$ cat src/rtl/pipeline_hazard_ctrl_pkg.sv
// Shared pipeline definitions: branch/jump opcodes, the hazard controller
// FSM state encoding and a register-match helper. Also imported by
// control_unit so both blocks decode opcodes from the same constants.
// No ports (package).

package pipeline_hazard_ctrl_pkg;

    localparam logic [5:0] OP_J   = 6'h02;
    localparam logic [5:0] OP_JAL = 6'h03;
    localparam logic [5:0] OP_BEQ = 6'h04;
    localparam logic [5:0] OP_BNE = 6'h05;

    typedef enum logic [1:0] {
        ST_RUN    = 2'b00,
        ST_HALTED = 2'b01
    } hazard_state_t;

    // True when a producer register r is a real register read by the ID
    // instruction; the hard-wired zero register never creates a dependence.
    function automatic logic reg_match(input logic [4:0] r,
                                       input logic [4:0] rzero,
                                       input logic [4:0] rs,
                                       input logic [4:0] rt);
        return (r != rzero) && ((r == rs) || (r == rt));
    endfunction

endpackage

$ cat src/rtl/pipeline_hazard_ctrl_hazard_detect.sv
// hazard_detect: purely combinational decode of the instruction in ID and
// detection of data hazards that forwarding cannot cover.
// Ports:
//   id_valid, id_opcode, id_rs, id_rt      - instruction in ID
//   ex_rd, ex_reg_write, ex_mem_read       - producer in EX
//   mem_rd, mem_mem_read                   - producer in MEM
//   is_branch, is_jump                     - decoded control-flow class
//   hazard                                 - ID must stall this cycle

module hazard_detect
    import pipeline_hazard_ctrl_pkg::*;
#(
    parameter logic [4:0] RZERO = 5'd0
) (
    input  logic       id_valid,
    input  logic [5:0] id_opcode,
    input  logic [4:0] id_rs,
    input  logic [4:0] id_rt,
    input  logic [4:0] ex_rd,
    input  logic       ex_reg_write,
    input  logic       ex_mem_read,
    input  logic [4:0] mem_rd,
    input  logic       mem_mem_read,
    output logic       is_branch,
    output logic       is_jump,
    output logic       hazard
);

    logic ex_match;
    logic mem_match;

    // Branches resolve in ID, so they also wait for ALU results still in EX
    // and for loads still in MEM. Jumps carry an address, not source
    // registers, so their rs/rt fields are never treated as dependences.
    always_comb begin
        is_branch = id_valid && ((id_opcode == OP_BEQ) || (id_opcode == OP_BNE));
        is_jump   = id_valid && ((id_opcode == OP_J) || (id_opcode == OP_JAL));
        ex_match  = !is_jump && reg_match(ex_rd, RZERO, id_rs, id_rt);
        mem_match = !is_jump && reg_match(mem_rd, RZERO, id_rs, id_rt);
        hazard    = id_valid && ((ex_mem_read && ex_match)
                              || (is_branch && ex_reg_write && ex_match)
                              || (is_branch && mem_mem_read && mem_match));
    end

endmodule

$ cat src/rtl/pipeline_hazard_ctrl.sv
// pipeline_hazard_ctrl: stall/flush/freeze control for a 5-stage pipeline
// with branches resolved in ID, plus saturating stall/flush counters.
// Ports:
//   clk, rst_n                               - clock, async active-low reset
//   id_* / ex_* / mem_*                      - stage information for hazards
//   branch_taken                             - ID branch comparator result
//   halt_req                                 - debug freeze request (level)
//   cnt_clr                                  - synchronous counter clear
//   pc_write, ifid_write                     - PC and IF/ID enables
//   idex_bubble, ifid_flush                  - bubble into EX, squash IF/ID
//   pipe_en                                  - global register enable
//   halt_ack                                 - pipeline is frozen
//   stall_cnt, flush_cnt                     - saturating event counters

module pipeline_hazard_ctrl
    import pipeline_hazard_ctrl_pkg::*;
#(
    parameter int         CNT_W = 16,
    parameter logic [4:0] RZERO = 5'd0
) (
    input  logic             clk,
    input  logic             rst_n,
    input  logic             id_valid,
    input  logic [5:0]       id_opcode,
    input  logic [4:0]       id_rs,
    input  logic [4:0]       id_rt,
    input  logic [4:0]       ex_rd,
    input  logic             ex_reg_write,
    input  logic             ex_mem_read,
    input  logic [4:0]       mem_rd,
    input  logic             mem_mem_read,
    input  logic             branch_taken,
    input  logic             halt_req,
    input  logic             cnt_clr,
    output logic             pc_write,
    output logic             ifid_write,
    output logic             idex_bubble,
    output logic             ifid_flush,
    output logic             pipe_en,
    output logic             halt_ack,
    output logic [CNT_W-1:0] stall_cnt,
    output logic [CNT_W-1:0] flush_cnt
);

    localparam logic [CNT_W-1:0] CNT_ONE = {{(CNT_W-1){1'b0}}, 1'b1};

    hazard_state_t state;
    logic          is_branch;
    logic          is_jump;
    logic          hazard;
    logic          redirect;

    hazard_detect #(
        .RZERO(RZERO)
    ) u_hazard_detect (
        .id_valid    (id_valid),
        .id_opcode   (id_opcode),
        .id_rs       (id_rs),
        .id_rt       (id_rt),
        .ex_rd       (ex_rd),
        .ex_reg_write(ex_reg_write),
        .ex_mem_read (ex_mem_read),
        .mem_rd      (mem_rd),
        .mem_mem_read(mem_mem_read),
        .is_branch   (is_branch),
        .is_jump     (is_jump),
        .hazard      (hazard)
    );

    assign redirect = is_jump || (is_branch && branch_taken);

    // Pipeline enables are combinational so a hazard stalls in the same
    // cycle it is seen. Reset forces free-running enables regardless of the
    // stage inputs; a stall always beats a redirect since the branch
    // operands are not yet valid.
    always_comb begin
        pc_write    = 1'b1;
        ifid_write  = 1'b1;
        pipe_en     = 1'b1;
        idex_bubble = 1'b0;
        ifid_flush  = 1'b0;
        if (rst_n) begin
            if (state == ST_HALTED) begin
                pc_write   = 1'b0;
                ifid_write = 1'b0;
                pipe_en    = 1'b0;
            end else if (hazard) begin
                pc_write    = 1'b0;
                ifid_write  = 1'b0;
                idex_bubble = 1'b1;
            end else if (redirect) begin
                ifid_flush = 1'b1;
            end
        end
    end

    // Freeze only on a clean cycle (no stall, no squash) so no partially
    // handled hazard or redirect is lost while frozen. halt_ack tracks the
    // registered state.
    always_ff @(posedge clk or negedge rst_n) begin
        if (!rst_n) begin
            state    <= ST_RUN;
            halt_ack <= 1'b0;
        end else begin
            case (state)
                ST_RUN: begin
                    if (halt_req && !hazard && !redirect) begin
                        state    <= ST_HALTED;
                        halt_ack <= 1'b1;
                    end
                end
                ST_HALTED: begin
                    if (!halt_req) begin
                        state    <= ST_RUN;
                        halt_ack <= 1'b0;
                    end
                end
                default: begin
                    state    <= ST_RUN;
                    halt_ack <= 1'b0;
                end
            endcase
        end
    end

    // Counters only see RUN-state events (idex_bubble/ifid_flush are already
    // zero when frozen), saturate at all-ones, and clear has priority.
    always_ff @(posedge clk or negedge rst_n) begin
        if (!rst_n) begin
            stall_cnt <= '0;
            flush_cnt <= '0;
        end else if (cnt_clr) begin
            stall_cnt <= '0;
            flush_cnt <= '0;
        end else begin
            if (idex_bubble && (stall_cnt != '1)) begin
                stall_cnt <= stall_cnt + CNT_ONE;
            end
            if (ifid_flush && (flush_cnt != '1)) begin
                flush_cnt <= flush_cnt + CNT_ONE;
            end
        end
    end

endmodule

$ cat config.mk
export PLATFORM = ihp-sg13g2
export DESIGN_NAME = pipeline_hazard_ctrl
export DESIGN_NICKNAME = d
export VERILOG_FILES = /design/src/rtl/pipeline_hazard_ctrl_pkg.sv /design/src/rtl/pipeline_hazard_ctrl_hazard_detect.sv /design/src/rtl/pipeline_hazard_ctrl.sv
export SDC_FILE = /design/constraint.sdc
export NUM_CORES = 1
export LEC_CHECK = 0
export BUFFER_PORTS_ARGS = -buffer_cell sg13g2_buf_2
export CORE_MARGIN = 25
export CORE_UTILIZATION = 37
export CTS_CLUSTER_SIZE = 8
export DETAILED_ROUTE_END_ITERATION = 8
export SKIP_LAST_GASP = 1
export SLEW_MARGIN = 20
export SYNTH_ARGS = -nofsm -noshare
export SYNTH_HDL_FRONTEND = slang
export SYNTH_SLANG_ARGS = --single-unit
$ cat constraint.sdc
create_clock -name clk -period 2.4 [get_ports clk]
set_input_delay 0.24 -clock clk [delete_from_list [all_inputs] [get_ports clk]]
set_output_delay 0.24 -clock clk [all_outputs]
set_load 0.05 [all_outputs]
== After elaboration in Yosys (flattened, before gate mapping) ==
Index checks and enable logic that the tools add are counted.
Word-level totals
  latch bits: 0
  word-level logic and storage cells: 74
  input port bits: 35
  memories: 0
  bits in writable memories: 0
  flip-flop bits (word level): 35
  memory bits (read-only): 0
Cells by class
  add/sub/neg operators: 2
  shifts and indexed selects: 0
  bitwise gates (word level): 0
  divide/modulo/power cells: 0
  reductions and logical operators: 33
  multiply operators: 0
  order comparisons: 0
  mux-type cells: 22
  equality and inequality tests: 13
Operator list (count)
  $mux W16: 4
  $add A16 B1 Y16 const B: 2
  $ne A16 B16 Y1 const B: 2
  $eq A5 B5 Y1: 4
  $logic_and A1 B1 Y1: 17
  $mux W1: 14
  $eq A6 B2 Y1 const B: 2
  $eq A6 B3 Y1 const B: 2
  $reduce_bool A5 Y1: 2
  $logic_or A1 B1 Y1: 7
  $mux W2: 2
  $ne A2 B2 Y1 const B: 2
  $pmux W2 S2: 1
  $reduce_bool A2 Y1: 2
  $logic_not A1 Y1: 3
  $eq A2 B1 Y1 const B: 1
  $logic_not A2 Y1: 1
  $pmux W1 S2: 1
  $reduce_and A2 Y1: 1

== Longest topological paths before layout ==
Gate-level depths: netlist (run 1).
  word-level depth: 15
  mapped depth: 9
  mapped depth without buffers: 7

== By module ==
From an unflattened synthesis (run 1), not the netlist that was laid out.
Unflattened totals
  cells, all modules: 260
  area total of the unflattened synthesis: 3913.6 sq um
By module, submodules not included
  pipeline_hazard_ctrl: cells an instance 216, times used 1, area an instance 3380.2 sq um
  hazard_detect: cells an instance 44, times used 1, area an instance 533.4 sq um

== Worst setup path after synthesis (run 1) ==
No wires, ideal clock.
  path type: in2out
  start point: input port id_valid
  end point: output port pc_write
  stages on the path: 7
  data arrival time: 1.544 ns
  slack: 0.616 ns
  cell sequence: inv_1 -> nor4_2 -> a21o_1 -> nor4_2 -> or2_1 -> o21ai_1 -> buf_1
Between the ends
  longest elaborated chain between the ends: 10
  elaborated cells between the ends (all ways): 16
RTL lines
  start: declaration: line pipeline_hazard_ctrl.sv:23  | input logic id_valid,
  $logic_and A1 B1 Y1: line pipeline_hazard_ctrl_hazard_detect.sv:37  | is_jump = id_valid && ((id_opcode == OP_J) || (id_opcode == OP_JAL));
  $logic_not A1 Y1: line pipeline_hazard_ctrl_hazard_detect.sv:38, pipeline_hazard_ctrl_hazard_detect.sv:39
  $logic_and A1 B1 Y1: line pipeline_hazard_ctrl_hazard_detect.sv:38  | ex_match = !is_jump && reg_match(ex_rd, RZERO, id_rs, id_rt);
  $logic_and A1 B1 Y1 (on tied branches): line pipeline_hazard_ctrl_hazard_detect.sv:40, pipeline_hazard_ctrl_hazard_detect.sv:41
  $logic_or A1 B1 Y1: line pipeline_hazard_ctrl_hazard_detect.sv:41  | || (is_branch && ex_reg_write && ex_match)
  $logic_or A1 B1 Y1: line pipeline_hazard_ctrl_hazard_detect.sv:42  | || (is_branch && mem_mem_read && mem_match));
  $logic_and A1 B1 Y1 (*): line pipeline_hazard_ctrl_hazard_detect.sv:40  | hazard = id_valid && ((ex_mem_read && ex_match)
  $mux W1 (*) (3 in series)
  end: declaration: line pipeline_hazard_ctrl.sv:35  | output logic pc_write,
Every way passes the cells marked *; elsewhere a longest branch is shown, timed or not.

== Worst setup path after layout (run 1) ==
  start point: input port id_valid
  end point: output port ifid_write
Between the ends
  longest elaborated chain between the ends: 10
  elaborated cells between the ends (all ways): 16
RTL lines
  $logic_and A1 B1 Y1: line pipeline_hazard_ctrl_hazard_detect.sv:37
  $logic_not A1 Y1: line pipeline_hazard_ctrl_hazard_detect.sv:38, pipeline_hazard_ctrl_hazard_detect.sv:39
  $logic_and A1 B1 Y1: line pipeline_hazard_ctrl_hazard_detect.sv:38
  $logic_and A1 B1 Y1 (on tied branches): line pipeline_hazard_ctrl_hazard_detect.sv:40, pipeline_hazard_ctrl_hazard_detect.sv:41
  $logic_or A1 B1 Y1: line pipeline_hazard_ctrl_hazard_detect.sv:41
  $logic_or A1 B1 Y1: line pipeline_hazard_ctrl_hazard_detect.sv:42
  $logic_and A1 B1 Y1 (*): line pipeline_hazard_ctrl_hazard_detect.sv:40
  $mux W1 (*): line pipeline_hazard_ctrl.sv:87  | end else if (hazard) begin
  $mux W1 (*): line pipeline_hazard_ctrl.sv:83  | if (state == ST_HALTED) begin
  $mux W1 (*): line pipeline_hazard_ctrl.sv:82  | if (rst_n) begin
  end: declaration: line pipeline_hazard_ctrl.sv:36  | output logic ifid_write,
Marked as above.

==> out/results.ini, run 1 <==
[timing]
fin_skew_ns=0.00558
maxClockFrequency_mhz=564
period_minus_slack_ns=1.77
slew_viol_final=0
fin_hold_ws_ns=0.156
timing_hold_violations_final=0
grt_setup_unrepaired=false
layout_worst_path_cycle_share_pct=73.9
tightest_slew_ns=0.305
drv_fanout=0
final-setup-viol-count=0
aggregate_negative_setup_slack_ns=0
max_slew_margin_pct=87.8

[logic_synthesis]
syn_area_per_cell_um2=15.2
synth_cell_types=29
yosys-top-cells-count=33 x sg13g2_dfrbpq_1, 31 x sg13g2_nor2_1, 18 x sg13g2_nor4_1, 18 x sg13g2_xnor2_1
synth_comb_area_leader=simple AND/OR/NAND/NOR gates
ffs_latches_synth=33
synthesis.area_mm2=0.00394
synth_warnings=1
yosys.area_share.xor_xnor_pct=12.5
synth_sequential_area_ratio_pct=41.0
synth_flop_cell=sg13g2_dfrbpq_1
synth_top_area_share_pct=41.0
ranking_of_synthesized_cells_by_area=sg13g2_dfrbpq_1 41%, sg13g2_xnor2_1 6.6%, sg13g2_xor2_1 5.9%
yosys.cell_count.top_type=sg13g2_dfrbpq_1
post_synth_mux_area_share_pct=3.22
yosysTopAreaCell=sg13g2_dfrbpq_1
mappedNetlistNets=295
postSynthCellCount=260
synth-compound-area-share_pct=6.72
synth_simple_gate_area_share_pct=32.0

[pwr]
pwr_density_cell_mw_per_mm2=234
finalPower_w=0.00112
power.leakage_nw=345
peakVddDrop_mv=1.99

[place]
placed_area_mm2=0.00461
io_buffer_count=71
routabilityCongestion=0.508
detailedPlacementHpwl_mm=7.49

[global_route]
gr-usage-all-layers_pct=5.44
grt_antenna_before_repair=0
grt_pass1_vias=2129
globalRoute.totalOverflow=0
grt_pass1_wl_mm=14.3
grt_start_max_net_pins=9

[setup_path]
worstRegToRegCells=8
critical_path.max_stage_delay_ns=0.22
reg2reg_slack_ns=0.70
start_kind=input port
slowest_stage=sg13g2_nor4_2
timing.critical_path.required_ns=2.16
path_common_cell=sg13g2_buf_2
crit_chain=buf_2 -> inv_1 -> nor4_2 -> nand4_1 -> a221oi_1 -> buf_1 -> or2_1 -> o21ai_1 -> buf_2
critPathBufInv=4
timing.critical_path.max_delay_family=simple AND/OR/NAND/NOR gates
cp.arrival_ns=1.53
regToRegStartpoint=stall_cnt[1]$_DFFE_PN0P_
type_of_the_worst_setup_path=input port to output port
worst_r2r_endpoint=stall_cnt[7]$_DFFE_PN0P_
worstPathMaxFanout=8
timing.critical_path.to_type=output port

[clocking]
cts-buffers-inserted=9
numClockSinks=33
worst_setup_hold_path_clk_slew_ns=0.04
cts_hold_buf=0
cts_tree=built
post_cts_resized=0
cts_root_buffer=sg13g2_buf_4
cts.path.max_buffers=2
postCtsSetupRepairBufs=0
clock_tree.htree_level_count=3
clk-insertion-delay-late_ns=0.23

[min_path]
instance_count_along_the_most_critical_hold_path=2
worst_hold_path_type=input port to flop
hold_path_startpoint=halt_req
hold_crit_endpoint=halt_ack$_DFFE_PN0P_

[status]
status=finished, final reports clean

[floorplanning]
die_y_um=153
tapcell.inserted=0
num_rows=26
pin_count=73
overall_die_area_mm2=0.0235
start_util_pct=39.0
placeableCoreArea_mm2=0.0101
die_x_um=153

[final_layout]
postLayoutCellArea_mm2=0.00478
finalNetCount=383
flow.area_growth_from_synthesis_pct=21.4
post_route_cells_drive_above_1_share_pct=23.8
finalCoreUtilization_pct=47.4
antenna-diode-count=0

[routing]
dr_total_vias=2053
detailedRoute.firstIterationViolations=123
routed_wl_mm=9.13
routed-wl-metal4_um=223
via_per_inst=5.82
ant_nets=0
route.detailed.wl_per_inst_um=25.9
drt_pass1_iterations=4
drc=0
route.metal3.wl_mm=3.75
detail_route.wirelength.metal2_mm=5.15

[run]
max-cap-violations=0

[stage by stage]
stage	setup WS (ns)	cells
after global routing	0.463	353
after detailed placement	0.562	337
after global placement	0.588	337
after floorplan	0.616	260
final	0.626	353
after CTS	0.612	353
[kinds of logic (layout without fill, tap and decap cells)]
family                    after synthesis  after routing
buffers and inverters                  26            119
AOI/OAI and AO/OA                      28             28
DFF                                    33             33
and+or+nand+nor                       132            132
muxes                                   7              7
xor gates and xnor gates               34             34
[registers in the layout, indices dropped and copies added (netlist names)]
register / cells
stall_cnt: 16
halt_ack: 1
flush_cnt: 16
[report_power, final]
| part | internal [W] | total, W | switching [W] |
|---|---|---|---|
| logic | 0.0000366 | 0.0000859 | 0.0000493 |
| registers | 0.000742 | 0.000743 | 0.000000960 |
| clock network | 0.000146 | 0.000289 | 0.000143 |
| total | 0.000925 | 0.00112 | 0.000193 |
[per-layer routing]
| layer | global-route usage, % | share of wire [%] | vias to the layer above |
|---|---|---|---|
| Metal5 | 0 | 0 | - |
| Metal4 | 0 | 2.4 | 0 |
| Metal3 | 7.99 | 41 | 33 |
| Metal2 | 14.5 | 56 | 905 |
| Metal1 | - | - | 1115 |
[worst max-delay path by stage]
stage | cells past startpoint | slack [ns] | from | end
finish | 9 | 0.63 | id_valid | ifid_write
global route | 9 | 0.46 | id_valid | idex_bubble
CTS | 9 | 0.61 | id_valid | ifid_write
detailed placement | 9 | 0.56 | id_valid | stall_cnt[12]$_DFFE_PN0P_
global placement | 10 | 0.59 | id_valid | stall_cnt[7]$_DFFE_PN0P_
floorplan | 7 | 0.62 | id_valid | pc_write
[cell usage in the layout, fill, tap and decap left out]
cell and instances:
sg13g2_buf_1 17, sg13g2_and4_1 6, sg13g2_nor2_1 31, sg13g2_nand4_1 9
sg13g2_a221oi_1 1, sg13g2_mux2_1 7, sg13g2_xnor2_1 18, sg13g2_xor2_1 16
sg13g2_nor4_1 18, sg13g2_and2_1 4, sg13g2_o21ai_1 11, sg13g2_and3_1 2
sg13g2_nor2b_1 10, sg13g2_a21o_1 1, sg13g2_or3_1 6, sg13g2_nor3_2 1
sg13g2_nand3_1 10, sg13g2_nand2b_1 2, sg13g2_buf_4 9, sg13g2_nor2_2 1
sg13g2_nand2_1 16, sg13g2_or2_1 1, sg13g2_a21oi_1 14, sg13g2_dfrbpq_1 33
sg13g2_or4_1 1, sg13g2_a22oi_1 1, sg13g2_inv_1 22, sg13g2_buf_2 71
sg13g2_nor3_1 12, sg13g2_nor4_2 2
[final cells by class]
class                   instances  area (um2)
clock buffers                   9         131
clock inverters                 7        38.1
fillers                       641        5310
inverters                      15        81.6
multi-input cells             201        2150
flip-flops and latches         33        1620
repair buffers                 88         767
[worst reg2reg max path, stage delays in order (launching register included)]
cell and delay, ns:
sg13g2_dfrbpq_1 0.25, sg13g2_and4_1 0.25, sg13g2_nand4_1 0.28, sg13g2_nor3_1 0.14, sg13g2_nor2_1 0.10, sg13g2_o21ai_1 0.15, sg13g2_buf_1 0.24, sg13g2_or3_1 0.12
sg13g2_a21oi_1 0.05
Note: power is estimated with default switching activity, not from simulation.
==> run 2: changes to the inputs <==
Clock period 2.4 ns to 1.5 ns, I/O delays scaled along.
==> run 2 against run 1 <==
Net effect:
- global-route usage is 0.11 points higher
- via count is 4.7% higher
- routed wire length is 3.8% higher
- final cell count up 9.9%
- sequential power grew 60%
- sequential cell count stayed put
- critical path type unchanged
- largest cell class unchanged
- largest power group unchanged
- highest routed layer unchanged
==> out/results.ini, run 2 (synthesized netlist as in run 1, its figures left out) <==
[status]
status=finished, final reports clean

[global_route]
grt_pass1_wl_mm=14.6
gr_metal4_demand_resource_pct=0
gr-max-usage-layer=Metal2
grt_start_max_net_pins=9
gr-usage-all-layers_pct=5.55
globalRoute.totalOverflow=0
metal2_track_demand_over_resource_in_global_routing_pct=14.0
grtUsagemetal3_pct=8.76
grt_pass1_vias=2203
grt_antenna_before_repair=0

[setup_path]
crit_chain=buf_2 -> inv_1 -> nor4_2 -> buf_2 -> nand4_1 -> a221oi_1 -> buf_2 -> nor2_2 -> buf_1 -> nor2_1 -> buf_8
timing.critical_path.required_ns=1.35
type_of_the_worst_setup_path=input port to output port
path_common_cell=sg13g2_buf_2
slowest_stage=sg13g2_nor4_2
reg2reg_slack_ns=0.13
cp.arrival_ns=1.23
critical_path.max_stage_delay_ns=0.15
regToRegStartpoint=stall_cnt[1]$_DFFE_PN0P_
timing.critical_path.to_type=output port
start_kind=input port
worstRegToRegCells=6
worst_r2r_endpoint=stall_cnt[11]$_DFFE_PN0P_
worstPathMaxFanout=5

[floorplanning]
start_util_pct=39.0
die_y_um=153
placeableCoreArea_mm2=0.0101
num_rows=26
tapcell.inserted=0
die_x_um=153
pin_count=73
overall_die_area_mm2=0.0235

[place]
detailedPlacementHpwl_mm=7.71
routabilityCongestion=0.510
io_buffer_count=71
placed_area_mm2=0.00485

[final_layout]
antenna-diode-count=0
finalCoreUtilization_pct=50.6
n_fill_cell=633
mostFrequentLayoutCell=sg13g2_buf_2
most-common-layout-cells=70 x sg13g2_buf_2, 47 x sg13g2_buf_1, 31 x sg13g2_nor2_1, 31 x sg13g2_dfrbpq_1, 22 x sg13g2_inv_1
finalNetCount=418
post_route_cells_drive_above_1_share_pct=24.0
biggestRegsByFlops=flush_cnt: 16 flops, stall_cnt: 16 flops, halt_ack: 1 flops
flow.area_growth_from_synthesis_pct=29.7
postLayoutCellArea_mm2=0.00511

[timing]
tightest_slew_ns=0.235
timing_hold_violations_final=0
max_slew_margin_pct=90.6
slew_viol_final=0
final-setup-viol-count=0
aggregate_negative_setup_slack_ns=0
fin_skew_ns=0.00406
layout_worst_path_cycle_share_pct=92.2
fin_hold_ws_ns=0.0727
drv_fanout=0
maxClockFrequency_mhz=723
period_minus_slack_ns=1.38

[pwr]
peakVddDrop_mv=3.21
share_comb_of_total_power_pct=8.4
clkPwrFrac_pct=25.6
power.leakage_nw=328
netSwitchingPower_w=0.000315
pwr_density_cell_mw_per_mm2=353
sequentialPowerShare_pct=65.9
internal-power_w=0.00149
switching_share_pct=17.4

[min_path]
worst_hold_path_type=input port to flop
hold_crit_endpoint=halt_ack$_DFFE_PN0P_
hold_path_startpoint=halt_req
instance_count_along_the_most_critical_hold_path=2

[clocking]
cts_hold_buf=0
numClockSinks=33
cts_root_buffer=sg13g2_buf_4
worst_setup_hold_path_clk_slew_ns=0.04
cts.path.max_buffers=2
clock_tree.htree_level_count=3
cts-buffers-inserted=9
cts_tree=built
clk-insertion-delay-late_ns=0.23

[routing]
via_per_inst=5.54
ant_nets=0
drc=0
route.detailed.wl_per_inst_um=24.4
route.metal3.wl_mm=4.01
detail_route.wirelength.metal2_mm=5.39
routed-wl-metal4_um=70
dr_total_vias=2150
detailedRoute.firstIterationViolations=123
routed_wl_mm=9.47
drt_pass1_iterations=4

[run]
max-cap-violations=0

## run 2: cell count changes in the layout (fill, tap and decap cells not counted), sizes merged
cell  delta
buf     +35
## run 2: repair_timing
item | in CTS | in global routing
gates cloned | 0 | 0
setup buffers | 0 | 6
setup endpoints to repair | 1 | 4
pin swaps | 1 | 2
resized for setup | 0 | 8
## run 2: routing by layer
metal	part of all wire, %	vias up
Metal4	0.74	0
Metal5	0	-
Metal3	42	17
Metal1	-	1186
Metal2	57	947
## run 2: critical path, delay by kind of cell
family / cells / cell delay, ns
buf+inv: 6 / 0.56
compound gates: 1 / 0.11
simple gates: 4 / 0.40
## run 2: worst max-delay path by stage
stage,cells past startpoint,end,from,slack [ns]
finish,11,idex_bubble,id_valid,0.12
detailed placement,10,flush_cnt[11]$_DFFE_PN0P_,ex_rd[2],-0.09
CTS,9,pc_write,id_opcode[5],0.02
global placement,10,flush_cnt[11]$_DFFE_PN0P_,ex_rd[2],-0.05
floorplan,6,pc_write,id_opcode[5],-0.05
global route,11,idex_bubble,id_valid,-0.003
## run 2: area by class of cell
type	instances	area, um2	area share [%]
Clock inverter	7	38.1	0.746
Clock buffer	9	131	2.56
Timing Repair Buffer	123	1080	21.2
Multi-Input combinational cell	201	2160	42.2
Inverter	15	81.6	1.60
Sequential cell	33	1620	31.7
## run 2: power by group through the flow
stage | logic [W] | clock network (W) | registers (W)
after detailed placement | 0.000148 | 0 | 0.00120
after CTS | 0.000148 | 0.000478 | 0.00119
after global routing | 0.000167 | 0.000519 | 0.00119
after global placement | 0.000145 | 0 | 0.00120
final | 0.000152 | 0.000462 | 0.00119
after floorplan | 0.0000644 | 0 | 0.00121
## run 2: through the flow
step / worst slack, ns / power, W / std cells
floorplan: -0.0498 / 0.00127 / 260
global placement: -0.0457 / 0.00135 / 366
detailed placement: -0.0918 / 0.00135 / 366
CTS: 0.0165 / 0.00182 / 382
global route: -0.00315 / 0.00187 / 388
finish: 0.118 / 0.00180 / 388
==> run 3: changes to the inputs <==
Settings changed: RECOVER_POWER set to 25.
==> run 3 against run 2 <==
Net effect:
- core utilization about the same
- setup slack unchanged
- sequential power about the same
- maximum frequency unchanged
- die area unchanged
- via count about the same
- sequential cell count unchanged
- routed wire length down 0.13%
- critical path depth unchanged
==> out/results.ini, run 3 (synthesized netlist as in run 1, its figures left out) <==
[routing]
detail_route.wirelength.metal2_mm=5.38
route.metal3.wl_mm=4.01
detailedRoute.firstIterationViolations=118
routed_wl_mm=9.46
drt_pass1_iterations=4
dr_total_vias=2151
route.detailed.wl_per_inst_um=24.4
ant_nets=0
via_per_inst=5.54
routed-wl-metal4_um=70
drc=0

[pwr]
sequentialPowerShare_pct=66.0
power.leakage_nw=328
clkPwrFrac_pct=25.6
internal-power_w=0.00149
pwr_density_cell_mw_per_mm2=353
switching_share_pct=17.4
share_comb_of_total_power_pct=8.4
peakVddDrop_mv=3.21
netSwitchingPower_w=0.000314

[status]
status=finished, final reports clean

[timing]
timing_hold_violations_final=0
drv_fanout=0
max_slew_margin_pct=90.6
maxClockFrequency_mhz=723
slew_viol_final=0
fin_skew_ns=0.00406
tightest_slew_ns=0.235
layout_worst_path_cycle_share_pct=92.2
aggregate_negative_setup_slack_ns=0
final-setup-viol-count=0
period_minus_slack_ns=1.38

[setup_path]
start_kind=input port
worstPathMaxFanout=5
timing.critical_path.required_ns=1.35
cp.arrival_ns=1.23
timing.critical_path.to_type=output port
type_of_the_worst_setup_path=input port to output port

[place]
numPlacedInstances=366
detailedPlacementHpwl_mm=7.71
io_buffer_count=71
routabilityCongestion=0.510

[run]
max-cap-violations=0

[global_route]
globalRoute.totalOverflow=0
gr-usage-all-layers_pct=5.55
grt_start_max_net_pins=9
grt_pass1_vias=2203
grt_antenna_before_repair=0
grt_pass1_wl_mm=14.6

[floorplanning]
num_rows=26
die_y_um=153
tapcell.inserted=0
pin_count=73
placeableCoreArea_mm2=0.0101
die_x_um=153
start_util_pct=39.0
overall_die_area_mm2=0.0235

[clocking]
cts-buffers-inserted=9
clock_tree.htree_level_count=3
clk-insertion-delay-late_ns=0.23
worst_setup_hold_path_clk_slew_ns=0.04
cts_root_buffer=sg13g2_buf_4
cts.path.max_buffers=2
cts_tree=built
numClockSinks=33

[final_layout]
most-common-layout-cells=69 x sg13g2_buf_2, 48 x sg13g2_buf_1, 31 x sg13g2_nor2_1, 31 x sg13g2_dfrbpq_1, 22 x sg13g2_inv_1
mostFrequentLayoutCell=sg13g2_buf_2
n_fill_cell=634
multi_input_comb_area_mm2=0.00216
flow.area_growth_from_synthesis_pct=29.6
finalNetCount=418
antenna-diode-count=0
biggestRegsByFlops=flush_cnt: 16 flops, stall_cnt: 16 flops, halt_ack: 1 flops
ff_latch_area_mm2=0.00162
post_route_cells_drive_above_1_share_pct=23.7
final_cell_count_no_fill=388

[min_path]
worst_hold_path_type=input port to flop

[run 3: cell type report]
cell class | count | area share [%]
clock buffers | 9 | 2.56
flip-flops and latches | 33 | 31.7
multi-input cells | 201 | 42.2
repair buffers | 123 | 21.1
inverters | 15 | 1.60
clock inverters | 7 | 0.746
[run 3: through the flow]
step	hold slack [ns]	area (um2)	power, W	worst slack [ns]	utilization, %
3_3_place_gp	0.304	4850	0.00135	-0.0457	48.0
3_5_place_dp	0.309	4850	0.00135	-0.0918	48.0
6_report	0.0727	5110	0.00180	0.118	50.6
4_1_cts	0.0625	5020	0.00182	0.0165	49.7
2_1_floorplan	0.240	3950	0.00127	-0.0498	-
5_1_grt	0.0487	5110	0.00187	-0.00315	50.6
[run 3: worst paths after layout]
kind                                           startpoint                        end  slack, ns  cells past startpoint
worst max register to register   stall_cnt[1]$_DFFE_PN0P_  stall_cnt[11]$_DFFE_PN0P_       0.13                      6
worst min-delay path                             halt_req       halt_ack$_DFFE_PN0P_       0.07                      2
worst max-delay path                             id_valid                idex_bubble       0.12                     11
max in group asynchronous                           rst_n   stall_cnt[6]$_DFFE_PN0P_       0.69                      3
min in group asynchronous                           rst_n   flush_cnt[6]$_DFFE_PN0P_       0.28                      1
worst min register to register  stall_cnt[15]$_DFFE_PN0P_  stall_cnt[15]$_DFFE_PN0P_       0.34                      2
[run 3: worst max-delay path, stage by stage]
cell and delay (ns):
sg13g2_buf_2 0.06, sg13g2_inv_1 0.04, sg13g2_nor4_2 0.15, sg13g2_buf_2 0.12
sg13g2_nand4_1 0.09, sg13g2_a221oi_1 0.11, sg13g2_buf_2 0.13, sg13g2_nor2_2 0.07
sg13g2_buf_1 0.09, sg13g2_nor2_1 0.09, sg13g2_buf_8 0.12
[run 3: power by group through the flow]
stage / Clock, W / Combinational [W] / Sequential, W
after global routing: 0.000519 / 0.000167 / 0.00119
after floorplan: 0 / 0.0000644 / 0.00121
after detailed placement: 0 / 0.000148 / 0.00120
after CTS: 0.000478 / 0.000148 / 0.00119
final: 0.000462 / 0.000151 / 0.00119
after global placement: 0 / 0.000145 / 0.00120
[run 3: metal layers]
layer / part of all wire (%) / GRT usage, % / vias to the layer above
Metal2: 57 / 14.0 / 948
Metal5: 0 / 0 / -
Metal1: - / - / 1186
Metal3: 42 / 8.76 / 17
Metal4: 0.74 / 0 / 0
[run 3: repair_timing]
item                                    4_1_cts  5_1_grt
setup buffers                                 0        6
gates resized for setup                       0        8
endpoints found under the setup margin        1        4
pin swaps                                     1        2
hold buffers                                  0        0
